`src/rtl/encoder_pkg.sv`:
```
// encoder_pkg: shared format codes, FSM states and immediate range widths.
package encoder_pkg;
  localparam logic [2:0] IMM_I = 3'b000;
  localparam logic [2:0] IMM_S = 3'b001;
  localparam logic [2:0] IMM_B = 3'b010;
  localparam logic [2:0] IMM_J = 3'b011;
  localparam int IMM_RANGE = 12;
  localparam int JAL_RANGE = 20;
  typedef enum logic [1:0] {IDLE, RUN, DRAIN, FULL} state_t;
endpackage

```
`src/rtl/instruction_packer.sv`:
```
// instruction_packer: packs fields and a signed immediate into an RV32I word and flags range legality.
module instruction_packer
  import encoder_pkg::*;
(
  input  logic [2:0]  fmt,
  input  logic [6:0]  opcode,
  input  logic [4:0]  rd,
  input  logic [4:0]  rs1,
  input  logic [4:0]  rs2,
  input  logic [2:0]  funct3,
  input  logic [31:0] imm,
  output logic [31:0] word,
  output logic        legal
);
  logic fits_12, fits_20;
  logic [31:0] i_word, s_word, b_word, j_word;
  assign fits_12 = imm == {{(32-IMM_RANGE){imm[IMM_RANGE-1]}}, imm[IMM_RANGE-1:0]};
  assign fits_20 = imm == {{(32-JAL_RANGE){imm[JAL_RANGE-1]}}, imm[JAL_RANGE-1:0]};
  assign legal = !fmt[2] && (fmt == IMM_J ? fits_20 : fits_12);
  assign i_word = {imm[11:0], rs1, funct3, rd, opcode};
  assign s_word = {imm[11:5], rs2, rs1, funct3, imm[4:0], opcode};
  // B and J immediates are in halfwords, so bit k here lands where the decoder expects byte bit k+1
  assign b_word = {imm[11], imm[9:4], rs2, rs1, funct3, imm[3:0], imm[10], opcode};
  assign j_word = {imm[19], imm[9:0], imm[10], imm[18:11], rd, opcode};
  assign word = fmt[1] ? (fmt[0] ? j_word : b_word) : (fmt[0] ? s_word : i_word);
endmodule

```
`src/rtl/instruction_encoder.sv`:
```
// instruction_encoder: assembles packed instructions and writes them to consecutive memory words.
module instruction_encoder
  import encoder_pkg::*;
#(
  parameter int ADDR_WIDTH = 8,
  parameter int BASE_ADDR  = 0
) (
  input  logic                  Clock,
  input  logic                  Reset,
  input  logic                  Start,
  input  logic                  InValid,
  output logic                  InReady,
  input  logic [2:0]            ImGenControl,
  input  logic [6:0]            Opcode,
  input  logic [4:0]            Rd,
  input  logic [4:0]            Rs1,
  input  logic [4:0]            Rs2,
  input  logic [2:0]            Funct3,
  input  logic [31:0]           Immediate,
  output logic                  MemWrite,
  input  logic                  MemReady,
  output logic [ADDR_WIDTH-1:0] MemAddress,
  output logic [31:0]           MemWriteData,
  output logic                  RangeError,
  output logic [7:0]            ErrorCount,
  output logic [ADDR_WIDTH:0]   WordCount,
  output logic                  Full
);
  localparam logic [ADDR_WIDTH-1:0] BASE = ADDR_WIDTH'(BASE_ADDR);
  localparam logic [ADDR_WIDTH-1:0] LAST = '1;
  state_t state;
  logic [ADDR_WIDTH-1:0] next_addr;
  logic [31:0] word;
  logic legal, accept, done;
  instruction_packer u_packer (
    .fmt(ImGenControl), .opcode(Opcode), .rd(Rd), .rs1(Rs1), .rs2(Rs2),
    .funct3(Funct3), .imm(Immediate), .word(word), .legal(legal)
  );
  assign InReady = state == RUN && !Start && (!MemWrite || MemReady);
  assign accept = InValid && InReady;
  assign done = MemWrite && MemReady;
  assign Full = state == FULL;
  // Start restarts the session but leaves an in-flight write to finish at its own address
  always_ff @(posedge Clock or posedge Reset) begin
    if (Reset) begin
      state <= IDLE;
      next_addr <= BASE;
      MemWrite <= 1'b0;
      MemAddress <= '0;
      MemWriteData <= '0;
      RangeError <= 1'b0;
      ErrorCount <= '0;
      WordCount <= '0;
    end else begin
      RangeError <= accept && !legal;
      if (accept && legal) begin
        MemWrite <= 1'b1;
        MemAddress <= next_addr;
        MemWriteData <= word;
      end else if (done) MemWrite <= 1'b0;
      if (Start) begin
        state <= RUN;
        next_addr <= BASE;
        WordCount <= '0;
        ErrorCount <= '0;
      end else begin
        if (done) WordCount <= WordCount + 1'b1;
        if (accept && !legal && ErrorCount != 8'hFF) ErrorCount <= ErrorCount + 1'b1;
        if (accept && legal) begin
          if (next_addr == LAST) state <= DRAIN;
          else next_addr <= next_addr + 1'b1;
        end
        if (state == DRAIN && done) state <= FULL;
      end
    end
  end
endmodule

```
`config.mk`:
```
export PLATFORM = asap7
export DESIGN_NAME = instruction_encoder
export DESIGN_NICKNAME = d
export VERILOG_FILES = /design/src/rtl/encoder_pkg.sv /design/src/rtl/instruction_packer.sv /design/src/rtl/instruction_encoder.sv
export SDC_FILE = /design/constraint.sdc
export NUM_CORES = 1
export LEC_CHECK = 0
export BUFFER_PORTS_ARGS = -buffer_cell BUFx2_ASAP7_75t_R
export CAP_MARGIN = 30
export CELL_PAD_IN_SITES_DETAIL_PLACEMENT = 1
export CELL_PAD_IN_SITES_GLOBAL_PLACEMENT = 1
export CORE_AREA = 1 1 13.7 12.6
export CORNER = BC
export CTS_CLUSTER_SIZE = 16
export DETAILED_ROUTE_END_ITERATION = 8
export DIE_AREA = 0 0 14.7 13.6
export PLACE_DENSITY_LB_ADDON = 0.05
export SYNTH_ARGS = -nofsm -noshare
export SYNTH_HDL_FRONTEND = slang
export SYNTH_SLANG_ARGS = --single-unit
```
`constraint.sdc`:
```
# times in ps, capacitances in fF
create_clock -name Clock -period 290 [get_ports Clock]
set_clock_uncertainty 15 [all_clocks]
set_input_delay 43.5 -clock Clock [delete_from_list [all_inputs] [get_ports Clock]]
set_output_delay 43.5 -clock Clock [all_outputs]
set_load 5 [all_outputs]
```
Word-level counts from Yosys, hierarchy flattened
Index checks and enable logic that the tools add are counted.
- output and inout bits: 61
- register bits: 69
- word-level logic and storage cells: 59
- bits of input ports: 65
- mux-type cells: 17
- eq/ne operators: 9
- add/subtract/negate cells: 3
- reductions and logical operators: 22
- operators by type and width (cell ; number):
    $mux 32 ; 2
    $mux 8 ; 5
    $mux 25 ; 1
    $eq 20x20->1 ; 1
    $mux 9 ; 2
    $add 8x1->8 const B ; 2
    $eq 12x12->1 ; 1
    $add 9x1->9 const B ; 1
    $logic_and 1x1->1 ; 9
    $eq 8x8->1 const B ; 1
    $mux 2 ; 4
    $ne 8x8->1 const B ; 1
    $reduce_bool 2->1 ; 4
    $reduce_bool 3->1 ; 2
    $eq 2x2->1 const B ; 2
    $logic_not 1->1 ; 4
    $reduce_and 2->1 ; 2
    $eq 3x2->1 const B ; 1
    $mux 1 ; 3
    $eq 2x1->1 const B ; 1
    $ne 2x2->1 const B ; 1
    $logic_or 1x1->1 ; 1

Depth between registers and ports, before layout
Gate-level depths: netlist of run 1.
- word-level depth: 8
- depth in mapped cells: 9

Hierarchy
Synthesis of run 1 repeated with hierarchy kept, for this count alone.
- cells, all modules: 484
- area, all modules: 62.796 µm²
- by module, submodules not included (module ; area each (µm²) ; instances ; cells each ; seq. area each (µm²)):
    instruction_encoder ; 51.511 ; 1 ; 364 ; 26.157
    instruction_packer ; 11.285 ; 1 ; 120 ; 0.000

Worst setup path before layout of run 1
Ideal clock, no wire load.
- kind: register to register
- start: register MemWrite
- end: register MemWriteData[2]
- path buffers: 3
- path slack: 47.8 ps
- data arrival time: 212.6 ps
- setup time: 14.7 ps
- stages on the path, launching flop included: 10
- data required time: 260.3 ps
- cell sequence: DFFASRHQNx1 OR2x2 AND4x1 BUFx3 NAND2x1 AO221x1 BUFx3 BUFx6f NAND2x1 OA21x2
- word-level cells in the longest chain between the ends: 5
- ends and longest elaborated chain (element ; RTL line ; RTL):
    start: declaration ; instruction_encoder.sv:20 ; output logic MemWrite,
    start signal: assignment ; instruction_encoder.sv:48 ; MemWrite <= 1'b0;
    start signal: assignment ; instruction_encoder.sv:57 ; MemWrite <= 1'b1;
    start signal: assignment ; instruction_encoder.sv:60 ; end else if (done) MemWrite <= 1'b0;
    $logic_not 1->1 ; instruction_encoder.sv:39 ; assign InReady = state == RUN && !Start && (!MemWrite || MemReady);
    $logic_or 1x1->1 ; instruction_encoder.sv:39 ;
    $logic_and 1x1->1 ; instruction_encoder.sv:39 ;
    named net InReady ; instruction_encoder.sv:12 ; output logic InReady,
    $logic_and 1x1->1 ; instruction_encoder.sv:40 ; assign accept = InValid && InReady;
    $logic_and 1x1->1 ; instruction_encoder.sv:56 ; if (accept && legal) begin
    end signal: assignment ; instruction_encoder.sv:59 ; MemWriteData <= word;
    end: declaration ; instruction_encoder.sv:23 ; output logic [31:0] MemWriteData,
The timed path passes the listed nets, and every way through them passes these cells.
A chain may end at the register's enable or synchronous reset.

Worst setup path after layout of run 1
- start: register MemWrite
- end: register MemWriteData[3]
- word-level cells in the longest chain between the ends: 5
- ends and longest elaborated chain (element ; RTL line):
    $logic_not 1->1 ; instruction_encoder.sv:39
    $logic_or 1x1->1 ; instruction_encoder.sv:39
    $logic_and 1x1->1 ; instruction_encoder.sv:39
    $logic_and 1x1->1 ; instruction_encoder.sv:40
    $logic_and 1x1->1 ; instruction_encoder.sv:56
Every way passes these cells.

==> results of run 1 <==
## per-layer routing
layer / track usage / vias up
M7: 0 / -
M6: 0 / 0
M5: 0.0419 / 0
M4: 0.0356 / 88
M3: 0.171 / 283
M2: 0.197 / 2618
M1: - / 1835
## state kept, by name (all words and copies together) (netlist names)
register / count
MemAddress: 8
next_addr: 8
RangeError: 1
WordCount: 9
MemWriteData: 32
state: 2
MemWrite: 1
ErrorCount: 8
## area by class of cell
| class | count | share of cell area |
|---|---|---|
| multi-input cells | 284 | 0.372 |
| flip-flops and latches | 69 | 0.347 |
| tie cells | 69 | 0.0400 |
| repair buffers | 144 | 0.143 |
| well taps | 84 | 0.0325 |
| inverters | 77 | 0.0448 |
| clock buffers | 12 | 0.0199 |
| clock inverters | 1 | 0.000966 |
## logic make-up (layout without fill, tap and decap cells)
logic type | Yosys count | after routing | share of synthesized area
AOI/OAI and AO/OA | 118 | 118 | 0.210
xor gates and xnor gates | 4 | 4 | 0.0108
buffers and inverters | 99 | 234 | 0.0886
DFF | 69 | 69 | 0.439
other | 1 | 69 | 0.000735
and+or+nand+nor | 162 | 162 | 0.251
## worst reg2reg max path, stage by stage (launching register included)
cell and delay [ps]:
DFFASRHQNx1_ASAP7_75t_R 52, OR2x2_ASAP7_75t_R 23, AND4x1_ASAP7_75t_R 29, NAND2x1_ASAP7_75t_R 12, AO221x1_ASAP7_75t_R 28, BUFx3_ASAP7_75t_R 33
NAND2x1_ASAP7_75t_R 25, OA21x2_ASAP7_75t_R 17
## power groups by stage
stage | registers (W) | clock network, W | logic, W
after detailed placement | 0.000398 | 0 | 0.000371
after global placement | 0.000398 | 0 | 0.000369
final | 0.000390 | 0.000253 | 0.000371
after global routing | 0.000393 | 0.000270 | 0.000388
after floorplan | 0.000394 | 0 | 0.000266
after CTS | 0.000391 | 0.000257 | 0.000374
## metrics by stage
stage | setup slack [ps] | utilization | power, W
after floorplan | 47.8 | - | 0.000661
after global placement | 29.1 | 0.512 | 0.000767
after detailed placement | 27.3 | 0.512 | 0.000769
after CTS | 42.8 | 0.526 | 0.00102
after global routing | 35.1 | 0.526 | 0.00105
final | 43.1 | 0.526 | 0.00101
## cells in the final DEF (no fill, tap or decap), types with 17 or more instances in the layout
| cell | count |
|---|---|
| DFFASRHQNx1_ASAP7_75t_R | 69 |
| AND2x2_ASAP7_75t_R | 23 |
| AO21x1_ASAP7_75t_R | 37 |
| NAND2x1_ASAP7_75t_R | 39 |
| OA21x2_ASAP7_75t_R | 40 |
| AND3x1_ASAP7_75t_R | 21 |
| OA211x2_ASAP7_75t_R | 18 |
| OR2x2_ASAP7_75t_R | 17 |
| TIEHIx1_ASAP7_75t_R | 69 |
| BUFx2_ASAP7_75t_R | 132 |
| INVx1_ASAP7_75t_R | 76 |
| OR3x1_ASAP7_75t_R | 21 |
## worst max-delay path by stage
stage,from,to,slack (ps),cells after the start
after CTS,MemWrite,next_addr[7],43,8
after detailed placement,Immediate[26],MemWriteData[3],27,8
after global placement,Immediate[26],state[1],29,9
final,MemWrite,MemWriteData[3],43,7
after global routing,MemWrite,MemWriteData[3],35,7
after floorplan,MemWrite,MemWriteData[2],48,9
## repair_timing
item	in CTS	in global routing
hold buffers	7	0
endpoints found under the hold margin	7	0
setup endpoints to repair	0	0
==> results summary, run 1 <==
The layout overhead on the synthesized area is 26.7%. The largest fanout of any net on the critical path is 21. Entering global routing, the biggest net connects 70 pins. In this run the critical register-to-register path is launched from MemWrite.

The number of distinct library cells after synthesis is 32. The power density of the placed cells came out at 13400 mW/mm^2. The antenna diode count came out at 0. The total area of sequential cells is 26.2 um^2. DFFASRHQNx1_ASAP7_75t_R takes more of the synthesized area than any other cell. The total negative slack is 0 ps.

The path with the worst hold slack has its endpoint at MemWrite. The total track usage came out at 0.0904. The tree is rooted in a BUFx4_ASAP7_75t_R.

The HPWL reported at the end of detailed placement came out at 1080 um. The worst relative slew slack is 0.691. Among all stages on the critical path, the largest delay is contributed by DFFASRHQNx1_ASAP7_75t_R. Traced cell by cell, the critical path runs through OR2x2 -> AND4x1 -> NAND2x1 -> AO221x1 -> BUFx3 -> NAND2x1 -> OA21x2. By area the synthesized netlist is led by DFFASRHQNx1_ASAP7_75t_R 44%, OA21x2_ASAP7_75t_R 6.9%, NAND2x1_ASAP7_75t_R 5.7%. The detailed router's first-iteration violation count is 101.

The part of the power in the clock network is 0.249. The number of placed instances, taps included, is 720. The max-cap check violation count is 0. The post-layout net count is 719. The post-CTS resize count is 0. The clock latency on the worst-skew pair came out at 46 ps.

The worst vdd rail ir drop is 3.64 mV. The average wire per standard cell came out at 1.93 um. Global routing finished with a remaining overflow of 0. The critical path is of the reg -> reg type.

The count of input and output buffers is 125. In the final layout, the multi-input gates occupy 28.1 um^2. Yosys instantiated no cell more often than INVx1_ASAP7_75t_R. The summed instance area of the synthesized netlist came out at 59.5 um^2. The post-detailed-route via-to-cell ratio is 6.52. The type of origin of the critical path is a flop.

The via count of the first global-routing pass came to 4806. The non-filler instance count after layout is 740. In this run, synthesis produced a sequential element count of 69.

Of the total power, the share spent switching nets is 0.362. The die outline height came out at 13.6 um. The via count is 4824. The number of clock sinks came out at 69. Of the available clock period, the critical path in the final layout requires 0.851. The data required time at the worst endpoint is 308 ps. The power share of the combinational group came out at 0.366. The number of iterations in the first detailed-routing pass came out at 4. The analysis attributes to net switching a power of 0.000367 W. The area after detailed placement came out at 73.4 um^2. The width of the die came out at 14.7 um. The number of H-tree levels is 3.

The delay of the slowest critical-path stage is 52 ps. The final routed wirelength across all metal layers is 1430 um. For this run, the number of Yosys warnings is 1. The number of buffers inserted by post-CTS setup repair is 0. The flow ran to the end, and the final reports show no timing, DRC or antenna violations. The worst hold path was traced through 3 stages.

The routed length on M3 came out at 656 um. TritonCTS built the clock tree. The cell type group with the largest total delay on the critical path is simple AND/OR/NAND/NOR gates. The leakage component of the power came out at 38.6 nW.

In this run the standard cell core region covers 143 um^2. Final hold analysis gives a worst-case slack of 3.28 ps. The shortest clock period the worst path allows after layout is 247 ps. By count the netlist is led by 77 x INVx1_ASAP7_75t_R, 69 x DFFASRHQNx1_ASAP7_75t_R, 40 x OA21x2_ASAP7_75t_R, 39 x NAND2x1_ASAP7_75t_R, 37 x AO21x1_ASAP7_75t_R. Based on the critical path, the design can be clocked at up to 4.05 GHz. The final count of pins violating max slew is 0. The mean cell area of the mapped netlist came out at 0.131 um^2. The sum of M4 wire segment lengths after detailed routing is 144 um. In this run the core area contains 42 standard-cell rows.

Summing all non-filler instances in the final layout gives an area of 75.4 um^2. The total I/O pin count is 126. The hold path startpoint is MemReady. The depth of the worst register-to-register path is 7.

The remaining antenna violation count after routing is 0. The capturing point of the worst reg2reg path is MemWriteData[3]. Setup repair after global routing left no endpoint under its margin. The internal portion of the total power is 0.000647 W.

The clock input transition at the sequential cells of the worst setup and hold paths is 16 ps. The worst setup path is captured at a flop. The fraction of post-synthesis cell area in the top cell type by area is 0.439. The wire length of the first global-routing pass came out at 2300 um.

The number of failing setup endpoints in the final timing report came out at 0. The total of fill cells in the finished design is 1066. The most numerous cell type found on the critical path is NAND2x1_ASAP7_75t_R.

For this run, asynchronously set or reset flops after synthesis account for 1.00. The ratio of cells with drive above 1 in the final layout came out at 0.401. The floorplan step defined a die boundary enclosing 200 um^2. The sequential share of power came out at 0.385. In the synthesized netlist the dominant register cell turns out to be DFFASRHQNx1_ASAP7_75t_R.

The min-delay analysis places its worst path in the category in -> reg. The number of clock buffers inserted by TritonCTS is 9. For this configuration, the core starts out at a cell density of 0.416.

The count of mapped cells out of synthesis is 453. The sequential share of the synthesized area came out at 0.439. The maximum root-to-sink buffer count is 2. The routed length on M2 came out at 540 um.

The weighted congestion reported at the end of routability-driven placement came out at 0.534. At the pin with the least slew margin, the transition time is 99.0 ps. The hold violation total from the final report is 0.

The DRC violation count after routing came out at 0. STA puts the critical path data arrival time at 265 ps. Together, buffers and inverters on the worst path number 1. The uppermost signal routing layer after detailed routing is M5. The worst reg-to-reg setup slack is 43 ps.
(Power assumes the default switching activity.)
==> run 2, diff against run 1 <==
--- a/config.mk
+++ b/config.mk
@@ -5,15 +5,16 @@
 export SDC_FILE = /design/constraint.sdc
 export NUM_CORES = 1
 export LEC_CHECK = 0
+export ABC_AREA = 1
 export BUFFER_PORTS_ARGS = -buffer_cell BUFx2_ASAP7_75t_R
 export CAP_MARGIN = 30
 export CELL_PAD_IN_SITES_DETAIL_PLACEMENT = 1
 export CELL_PAD_IN_SITES_GLOBAL_PLACEMENT = 1
-export CORE_AREA = 1 1 13.7 12.6
+export CORE_AREA = 1 1 14.2 13.1
 export CORNER = BC
 export CTS_CLUSTER_SIZE = 16
 export DETAILED_ROUTE_END_ITERATION = 8
-export DIE_AREA = 0 0 14.7 13.6
+export DIE_AREA = 0 0 15.2 14.1
 export PLACE_DENSITY_LB_ADDON = 0.05
 export SYNTH_ARGS = -nofsm -noshare
 export SYNTH_HDL_FRONTEND = slang
==> run 2 against run 1 <==
- clock power is 9.5% higher
- non-clock buffer count is 1 higher
- wire length is 5.0% lower
- die area is 7.2% higher
- critical path type unchanged
==> results summary, run 2 <==
The leading area contributor after synthesis is DFFASRHQNx1_ASAP7_75t_R (unchanged). The total negative slack is 0 ps (unchanged). The starting utilization of the core area is 0.411 (was 0.416). The hold violation total from the final report was 0 (unchanged).

The adder and majority cell fraction of the synthesized area came out at 0 (unchanged). The ratio of cells with drive above 1 in the final layout is 0.300 (was 0.401). Commonest non-fill, non-tap cells in the layout: 134 x BUFx2_ASAP7_75t_R, 82 x INVx1_ASAP7_75t_R, 80 x NOR2x1_ASAP7_75t_R (was 132 x BUFx2_ASAP7_75t_R, 76 x INVx1_ASAP7_75t_R, 69 x DFFASRHQNx1_ASAP7_75t_R, 69 x TIEHIx1_ASAP7_75t_R, 40 x OA21x2_ASAP7_75t_R).

The max-cap check violation count came out at 0 (unchanged). The share of flip-flops with an asynchronous set or reset after synthesis is 1.00 (unchanged). The number of failing setup endpoints in the final timing report came to 0 (unchanged). The leakage component of the power came out at 38.6 nW (about the same). The total overflow reported by the global router is 0 (unchanged).

The number of iterations in the first detailed-routing pass is 3 (was 4). The placement row count is 44 (was 42). The yosys synthesis warning count came out at 1 (unchanged).

The worst reg-to-reg setup slack is 46 ps (was 43 ps). The most common flop cell mapped by yosys was DFFASRHQNx1_ASAP7_75t_R (unchanged). The type of origin of the critical path is a flop (unchanged). The HPWL reported at the end of detailed placement is 1110 um (was 1080 um). The final count of pins violating max slew came out at 0 (unchanged). The weighted congestion reported at the end of routability-driven placement is 0.543 (was 0.534).

The die footprint is 214 um^2 (was 200 um^2). The number of placed instances, taps included is 772 (was 720). The post-layout net count is 768 (was 719). The number of distinct library cells after synthesis came out at 37 (was 32). The cell count of the worst hold path came to 4 (was 3). The fraction of the mapped netlist area in simple logic gates came out at 0.275 (was 0.251). The summed instance area of the synthesized netlist came out at 64.1 um^2 (was 59.5 um^2). The flip-flop count of the largest register, all copies and words added is 32 (unchanged). The most flop-heavy register is MemWriteData (unchanged). The maximum root-to-sink buffer count came to 2 (unchanged).

The largest fanout of any net on the critical path was 4 (was 21). The share of the core filled with cells in the final layout is 0.512 (was 0.526). The average wire per standard cell came out at 1.71 um (was 1.93 um). The main combinational cell family by area after synthesis is simple AND/OR/NAND/NOR gates (unchanged). The arrival time of the worst setup path came out at 261 ps (was 265 ps). The clock input transition at the sequential cells of the worst setup and hold paths was 17 ps (was 16 ps). Largest cells by area after synthesis: DFFASRHQNx1_ASAP7_75t_R 41%, NOR2x1_ASAP7_75t_R 11%, AO21x1_ASAP7_75t_R 9.8% (was DFFASRHQNx1_ASAP7_75t_R 44%, OA21x2_ASAP7_75t_R 6.9%, NAND2x1_ASAP7_75t_R 5.7%).

Setup repair after global routing missed its margin: no (unchanged). The fraction of synthesized cell area in xor and xnor cells is 0.0200 (was 0.0108). The dominant cell by count in the synthesized netlist is INVx1_ASAP7_75t_R (unchanged). Status: finished, final reports clean (unchanged). The via count of the first global-routing pass came out at 4842 (was 4806).

The area fraction in compound gates after synthesis is 0.193 (was 0.210). The final routed wirelength across all metal layers came to 1360 um (was 1430 um). The capturing point of the worst reg2reg path was next_addr[4] (was MemWriteData[3]). The endpoint with the worst hold slack is WordCount[8] (was MemWrite). The hold path startpoint was Start (was MemReady).

The number of synthesized register bits is 69 (unchanged). The via count came to 4786 (was 4824). The worst min-delay path class is in -> reg (unchanged). The width of the die came out at 15.2 um (was 14.7 um). The highest achievable clock rate is 4.10 GHz (was 4.05 GHz). The fraction of post-synthesis cell area in the top cell type by area is 0.408 (was 0.439). The depth of the worst register-to-register path is 7 (unchanged). The wire length of the first global-routing pass came out at 2240 um (was 2300 um). The clock latency on the worst-skew pair is 46 ps (about the same). The sequential share of the synthesized area came out at 0.408 (was 0.439). The pre-CTS setup slack is 36.3 ps (was 27.3 ps). The count of mapped cells out of synthesis is 503 (was 453). The post-route clock period utilization came out at 0.841 (was 0.851).

The DRC violation count after routing is 0 (unchanged). The power density of the placed cells is 13600 mW/mm^2 (was 13400 mW/mm^2). The pin slew with the least headroom to its limit came out at 87.5 ps (was 99.0 ps). The post-detailed-route via-to-cell ratio came out at 6.03 (was 6.52). The worst relative slew slack is 0.727 (was 0.691). The kind of end point of the critical path was a flop (unchanged).

The remaining antenna violation count after routing came to 0 (unchanged). The number of clock buffers inserted by TritonCTS is 9 (unchanged). Largest registers: MemWriteData (32), WordCount (9) (unchanged). The layout overhead on the synthesized area is 24.4% (was 26.7%).

The shortest clock period the worst path allows after layout came out at 244 ps (was 247 ps). The data required time at the worst endpoint is 307 ps (was 308 ps). The total track usage came out at 0.0811 (was 0.0904). Post-synth top cells: 83 x INVx1_ASAP7_75t_R, 80 x NOR2x1_ASAP7_75t_R, 72 x AO21x1_ASAP7_75t_R, 69 x DFFASRHQNx1_ASAP7_75t_R, 50 x NAND2x1_ASAP7_75t_R (was 77 x INVx1_ASAP7_75t_R, 69 x DFFASRHQNx1_ASAP7_75t_R, 40 x OA21x2_ASAP7_75t_R, 39 x NAND2x1_ASAP7_75t_R, 37 x AO21x1_ASAP7_75t_R). The total I/O pin count came to 126 (unchanged). The commonest non-fill, non-tap cell in the layout is BUFx2_ASAP7_75t_R (unchanged). The count of input and output buffers came out at 125 (unchanged). The number of H-tree levels is 3 (unchanged).

The core footprint came out at 156 um^2 (was 143 um^2). The antenna diode count came out at 0 (unchanged). The worst vdd rail ir drop is 3.97 mV (was 3.64 mV). The CTS tree was built (unchanged). The worst reg2reg path startpoint is next_addr[3] (was MemWrite).

The maximum number of pins on one net before global-route repair came out at 29 (was 70). The non-filler instance count after layout came out at 794 (was 740). The number of clock sinks came to 69 (unchanged). The mean cell area of the mapped netlist came to 0.127 um^2 (was 0.131 um^2).

The worst setup slack after layout is 46.1 ps (was 43.1 ps). The clock tree root driver cell is BUFx4_ASAP7_75t_R (unchanged). The worst setup path category is reg -> reg (unchanged).

The die outline height is 14.1 um (was 13.6 um). The detailed router's first-iteration violation count is 91 (was 101).
==> run 2: logic make-up (layout without fill, tap and decap cells) <==
group                  Yosys count  after routing
buffers and inverters          112            247
XOR/XNOR                         8              8
AND/OR/NAND/NOR                189            189
flip-flops                      69             69
AO/OA/AOI/OAI                  124            124
other                            1             69
==> run 2: final cells by class <==
cell class                 instances  area, um^2
tie                               69        3.02
timing repair buffer             145        10.9
clock buffer                      14        1.81
inverter                          88        4.02
fill                            1160        76.1
multi-input combinational        321        31.3
sequential                        69        26.2
tap                               88        2.57
==> run 2: worst max-delay path by stage <==
stage / from / end / slack, ps / cells past startpoint
floorplan: MemWrite / MemWriteData[10] / 61 / 9
global route: next_addr[3] / next_addr[5] / 38 / 7
global placement: Immediate[11] / MemWriteData[4] / 40 / 11
detailed placement: Immediate[11] / MemWriteData[29] / 36 / 11
finish: next_addr[3] / next_addr[4] / 46 / 7
CTS: next_addr[3] / next_addr[5] / 45 / 7
==> run 2: metal layers <==
layer | global-route usage | wire length, um
M2 | 0.180 | 545
M3 | 0.160 | 643
M4 | 0.0303 | 110
M5 | 0.0268 | 57
M6 | 0 | 0
M7 | 0 | 0
==> run 2: power breakdown <==
part	internal (W)	switching [W]	total, W	leakage, nW
logic	0.000171	0.000239	0.000410	29.6
clock network	0.000155	0.000122	0.000277	1.49
registers	0.000349	0.0000492	0.000398	7.54
total	0.000675	0.000410	0.00109	38.6
==> run 2: critical path, cell delays in order (launching register included) <==
cell,delay [ps]
DFFASRHQNx1_ASAP7_75t_R,54
OR5x1_ASAP7_75t_R,48
NOR2x1_ASAP7_75t_R,20
AND3x1_ASAP7_75t_R,29
INVx1_ASAP7_75t_R,19
AOI21x1_ASAP7_75t_R,23
NAND2x1_ASAP7_75t_R,11
NAND2x1_ASAP7_75t_R,9
==> run 2: what timing repair did <==
action | 4_1_cts | 5_1_grt
hold endpoints to repair | 28 | 0
resized for setup | 0 | 0
setup buffers | 0 | 0
hold buffers | 8 | 0
==> run 2: metrics by stage <==
step | hold slack [ps] | total power (W) | area, um^2
global route | 1.55 | 0.00113 | 79.8
CTS | 2.04 | 0.00109 | 79.8
global placement | 23.4 | 0.000812 | 77.4
finish | 3.38 | 0.00109 | 79.8
detailed placement | 23.4 | 0.000817 | 77.4
floorplan | 21.9 | 0.000703 | 67.1
==> run 3, diff against run 2 <==
--- a/config.mk
+++ b/config.mk
@@ -10,11 +10,11 @@
 export CAP_MARGIN = 30
 export CELL_PAD_IN_SITES_DETAIL_PLACEMENT = 1
 export CELL_PAD_IN_SITES_GLOBAL_PLACEMENT = 1
-export CORE_AREA = 1 1 14.2 13.1
+export CORE_AREA = 1 1 14.8 13.7
 export CORNER = BC
 export CTS_CLUSTER_SIZE = 16
 export DETAILED_ROUTE_END_ITERATION = 8
-export DIE_AREA = 0 0 15.2 14.1
+export DIE_AREA = 0 0 15.8 14.7
 export PLACE_DENSITY_LB_ADDON = 0.05
 export SYNTH_ARGS = -nofsm -noshare
 export SYNTH_HDL_FRONTEND = slang
==> constraint.sdc (replaced) <==
# times in ps, capacitances in fF
create_clock -name Clock -period 210 [get_ports Clock]
set_clock_uncertainty 15 [all_clocks]
set_input_delay 31.5 -clock Clock [delete_from_list [all_inputs] [get_ports Clock]]
set_output_delay 31.5 -clock Clock [all_outputs]
set_load 5 [all_outputs]
==> run 3 against run 2 <==
- the run now ends with setup timing unresolved
- sequential share of layout area is 2.9 points lower
- sequential power up 37%
- utilization down 0.061 points
- clock power is 26% higher
- wire length is 14% higher
- critical path depth is 2 higher
- die area is 8.4% higher
- combinational power increased by 54%
- power rose by 40%
- non-clock buffer count up 70
- flip-flop and latch count unchanged
- design area up 9.6%
- critical path type unchanged
==> results summary, run 3 (synthesis gave the netlist of run 2 again) <==
The internal power is 0.000911 W (was 0.000675 W). The via count of the first global-routing pass came out at 5240 (was 4842). The cell count of the worst hold path came out at 4 (unchanged). The pin slew with the least headroom to its limit came to 66.9 ps (was 87.5 ps). Setup repair after global routing missed its margin: yes (was no). The power share of the combinational group was 0.413 (was 0.378). Largest registers: MemWriteData (32), WordCount (9) (unchanged). The HPWL reported at the end of detailed placement is 1190 um (was 1110 um). The largest fanout of any net on the critical path is 18 (was 4). The number of H-tree levels is 3 (unchanged). The total overflow reported by the global router is 0 (unchanged). The detailed router's first-iteration violation count is 78 (was 91). The checks that failed: setup timing. The commonest non-fill, non-tap cell in the layout is BUFx2_ASAP7_75t_R (unchanged). The part of the power in the clock network is 0.228 (was 0.255). The number of clock buffers inserted by TritonCTS came out at 9 (unchanged). The DRC violation count after routing came out at 0 (unchanged).

The flip-flop count of the largest register, all copies and words added was 32 (unchanged). The max-cap check violation count is 0 (unchanged). The number of placed instances, taps included is 810 (was 772).

The share of total power consumed by net switching came out at 0.403 (was 0.378). The ratio of cells with drive above 1 in the final layout came out at 0.390 (was 0.300). The wire length of the first global-routing pass is 2480 um (was 2240 um). The highest achievable clock rate was 4.56 GHz (was 4.10 GHz). The endpoint with the worst hold slack is MemWriteData[4] (was WordCount[8]). The final cell area excluding filler cells came out at 87.4 um^2 (was 79.8 um^2). The leakage component of the power is 46.3 nW (was 38.6 nW). The hold violation total from the final report came to 0 (unchanged).

The routed length on M2 came out at 606 um (was 545 um). The total track usage came to 0.0838 (was 0.0811). The worst relative slew slack is 0.791 (was 0.727). The die outline height came to 14.7 um (was 14.1 um). The weighted congestion reported at the end of routability-driven placement is 0.559 (was 0.543). Status: finished with violations (was finished, final reports clean). The final routed wirelength across all metal layers came to 1550 um (was 1360 um).

The starting utilization of the core area is 0.375 (was 0.411). The number of iterations in the first detailed-routing pass is 4 (was 3). The worst reg2reg path startpoint is MemWrite (was next_addr[3]).

The depth of the worst register-to-register path is 9 (was 7). The arrival time of the worst setup path is 240 ps (was 261 ps). Commonest non-fill, non-tap cells in the layout: 160 x BUFx2_ASAP7_75t_R, 80 x INVx1_ASAP7_75t_R, 71 x AO21x1_ASAP7_75t_R (was 134 x BUFx2_ASAP7_75t_R, 82 x INVx1_ASAP7_75t_R, 80 x NOR2x1_ASAP7_75t_R). The layout overhead on the synthesized area came to 36.3% (was 24.4%). The via count came out at 5239 (was 4786). The sequential share of power came out at 0.358 (was 0.367). The capturing point of the worst reg2reg path was MemWriteData[11] (was next_addr[4]). The post-detailed-route via-to-cell ratio was 6.01 (was 6.03). The total I/O pin count came out at 126 (unchanged). The clock input transition at the sequential cells of the worst setup and hold paths came to 18 ps (was 17 ps). The post-route clock period utilization came out at 1.04 (was 0.841). The width of the die is 15.8 um (was 15.2 um).

The sum of M4 wire segment lengths after detailed routing came out at 134 um (was 110 um). The placement row count came out at 46 (was 44). The post-layout net count is 839 (was 768). The CTS tree is built (unchanged). The number of failing setup endpoints in the final timing report was 55 (was 0). The worst setup slack after layout is -9.14 ps (was 46.1 ps). The maximum root-to-sink buffer count was 2 (unchanged). The worst min-delay path class is in -> reg (unchanged).

The average wire per standard cell was 1.78 um (was 1.71 um). The count of input and output buffers came out at 125 (unchanged). The antenna diode count came to 0 (unchanged). The post-route worst hold slack came out at 2.84 ps (was 3.38 ps). The most flop-heavy register is MemWriteData (unchanged).

The shortest clock period the worst path allows after layout came to 219 ps (was 244 ps). The maximum number of pins on one net before global-route repair is 42 (was 29). The remaining antenna violation count after routing is 0 (unchanged).

The worst setup path category is reg -> reg (unchanged). The number of clock sinks was 69 (unchanged). The data required time at the worst endpoint came out at 231 ps (was 307 ps). The net switching power figure is 0.000614 W (was 0.000410 W). The area after detailed placement came to 80.9 um^2 (was 77.4 um^2). The final count of pins violating max slew came out at 0 (unchanged). The kind of end point of the critical path is a flop (unchanged).

The clock tree root driver cell is BUFx4_ASAP7_75t_R (unchanged). The die footprint came out at 232 um^2 (was 214 um^2). The total of fill cells in the finished design came to 1266 (was 1160). The type of origin of the critical path was a flop (unchanged).

The routed length on M3 came out at 751 um (was 643 um). The worst vdd rail ir drop came out at 4.65 mV (was 3.97 mV). The core footprint came to 171 um^2 (was 156 um^2). The non-filler instance count after layout came out at 871 (was 794).

The worst reg-to-reg setup slack is -9 ps (was 46 ps). The share of the core filled with cells in the final layout is 0.511 (was 0.512). The hold path startpoint is Opcode[4] (was Start). The clock latency on the worst-skew pair is 48 ps (was 46 ps).

The power density of the placed cells came to 17400 mW/mm^2 (was 13600 mW/mm^2).
-- run 3: changes by cell type in the layout (fill, tap and decap cells not counted), sizes merged --
cell / before / now
NOR3: 3 / 4
INV: 88 / 93
BUF: 159 / 226
-- run 3: critical path: stages, from the launching register on --
cell and delay, ps:
DFFASRHQNx1_ASAP7_75t_R 52, INVx4_ASAP7_75t_R 9, NAND2x2_ASAP7_75t_R 9, AND4x2_ASAP7_75t_R 28, AND2x4_ASAP7_75t_R 18, BUFx6f_ASAP7_75t_R 14
NAND3x2_ASAP7_75t_R 9, BUFx6f_ASAP7_75t_R 21, NOR2x1_ASAP7_75t_R 11, AO21x1_ASAP7_75t_R 13
-- run 3: layout make-up --
| class | count | area (um^2) | share of cell area |
|---|---|---|---|
| multi-input cells | 322 | 32.8 | 0.375 |
| flip-flops and latches | 69 | 26.2 | 0.299 |
| repair buffers | 215 | 17.1 | 0.195 |
| inverters | 88 | 4.08 | 0.0467 |
| tie cells | 69 | 3.02 | 0.0345 |
| well taps | 92 | 2.68 | 0.0307 |
| clock buffers | 11 | 1.22 | 0.0140 |
| clock inverters | 5 | 0.408 | 0.00467 |
-- run 3: power groups by stage --
| stage | sequential (W) | clock (W) | combinational, W |
|---|---|---|---|
| after global routing | 0.000551 | 0.000369 | 0.000660 |
| after global placement | 0.000549 | 0 | 0.000602 |
| after CTS | 0.000541 | 0.000356 | 0.000624 |
| after detailed placement | 0.000550 | 0 | 0.000605 |
| final | 0.000546 | 0.000348 | 0.000630 |
| after floorplan | 0.000553 | 0 | 0.000420 |
-- run 3: repair_timing --
action / 4_1_cts / 5_1_grt
pin swaps: 2 / 17
cloned: 3 / 2
gates resized for setup: 9 / 17
hold buffers: 33 / 1
setup buffers: 3 / 3
setup endpoints to repair: 57 / 59
hold endpoints to repair: 44 / 1
-- run 3: through the flow --
| step | setup TNS, ps | setup slack, ps | total power, W |
|---|---|---|---|
| detailed placement | -671 | -18.9 | 0.00116 |
| finish | -230 | -9.14 | 0.00153 |
| floorplan | -499 | -12.6 | 0.000972 |
| CTS | -166 | -6.52 | 0.00152 |
| global route | -599 | -15.1 | 0.00158 |
| global placement | -524 | -12.5 | 0.00115 |
-- run 3: worst max-delay path by stage --
stage	from	to	depth (start not counted)
after floorplan	MemWrite	MemWriteData[8]	9
after global placement	Immediate[11]	next_addr[2]	11
after detailed placement	Immediate[11]	next_addr[2]	11
after CTS	MemWrite	MemWriteData[24]	9
after global routing	MemWrite	MemWriteData[11]	9
final	MemWrite	MemWriteData[11]	9
-- run 3: per-layer routing --
layer | GRT usage | share of wire
M3 | 0.167 | 0.48
M7 | 0 | 0
M5 | 0.0234 | 0.039
M2 | 0.184 | 0.39
M6 | 0 | 0
M4 | 0.0357 | 0.086
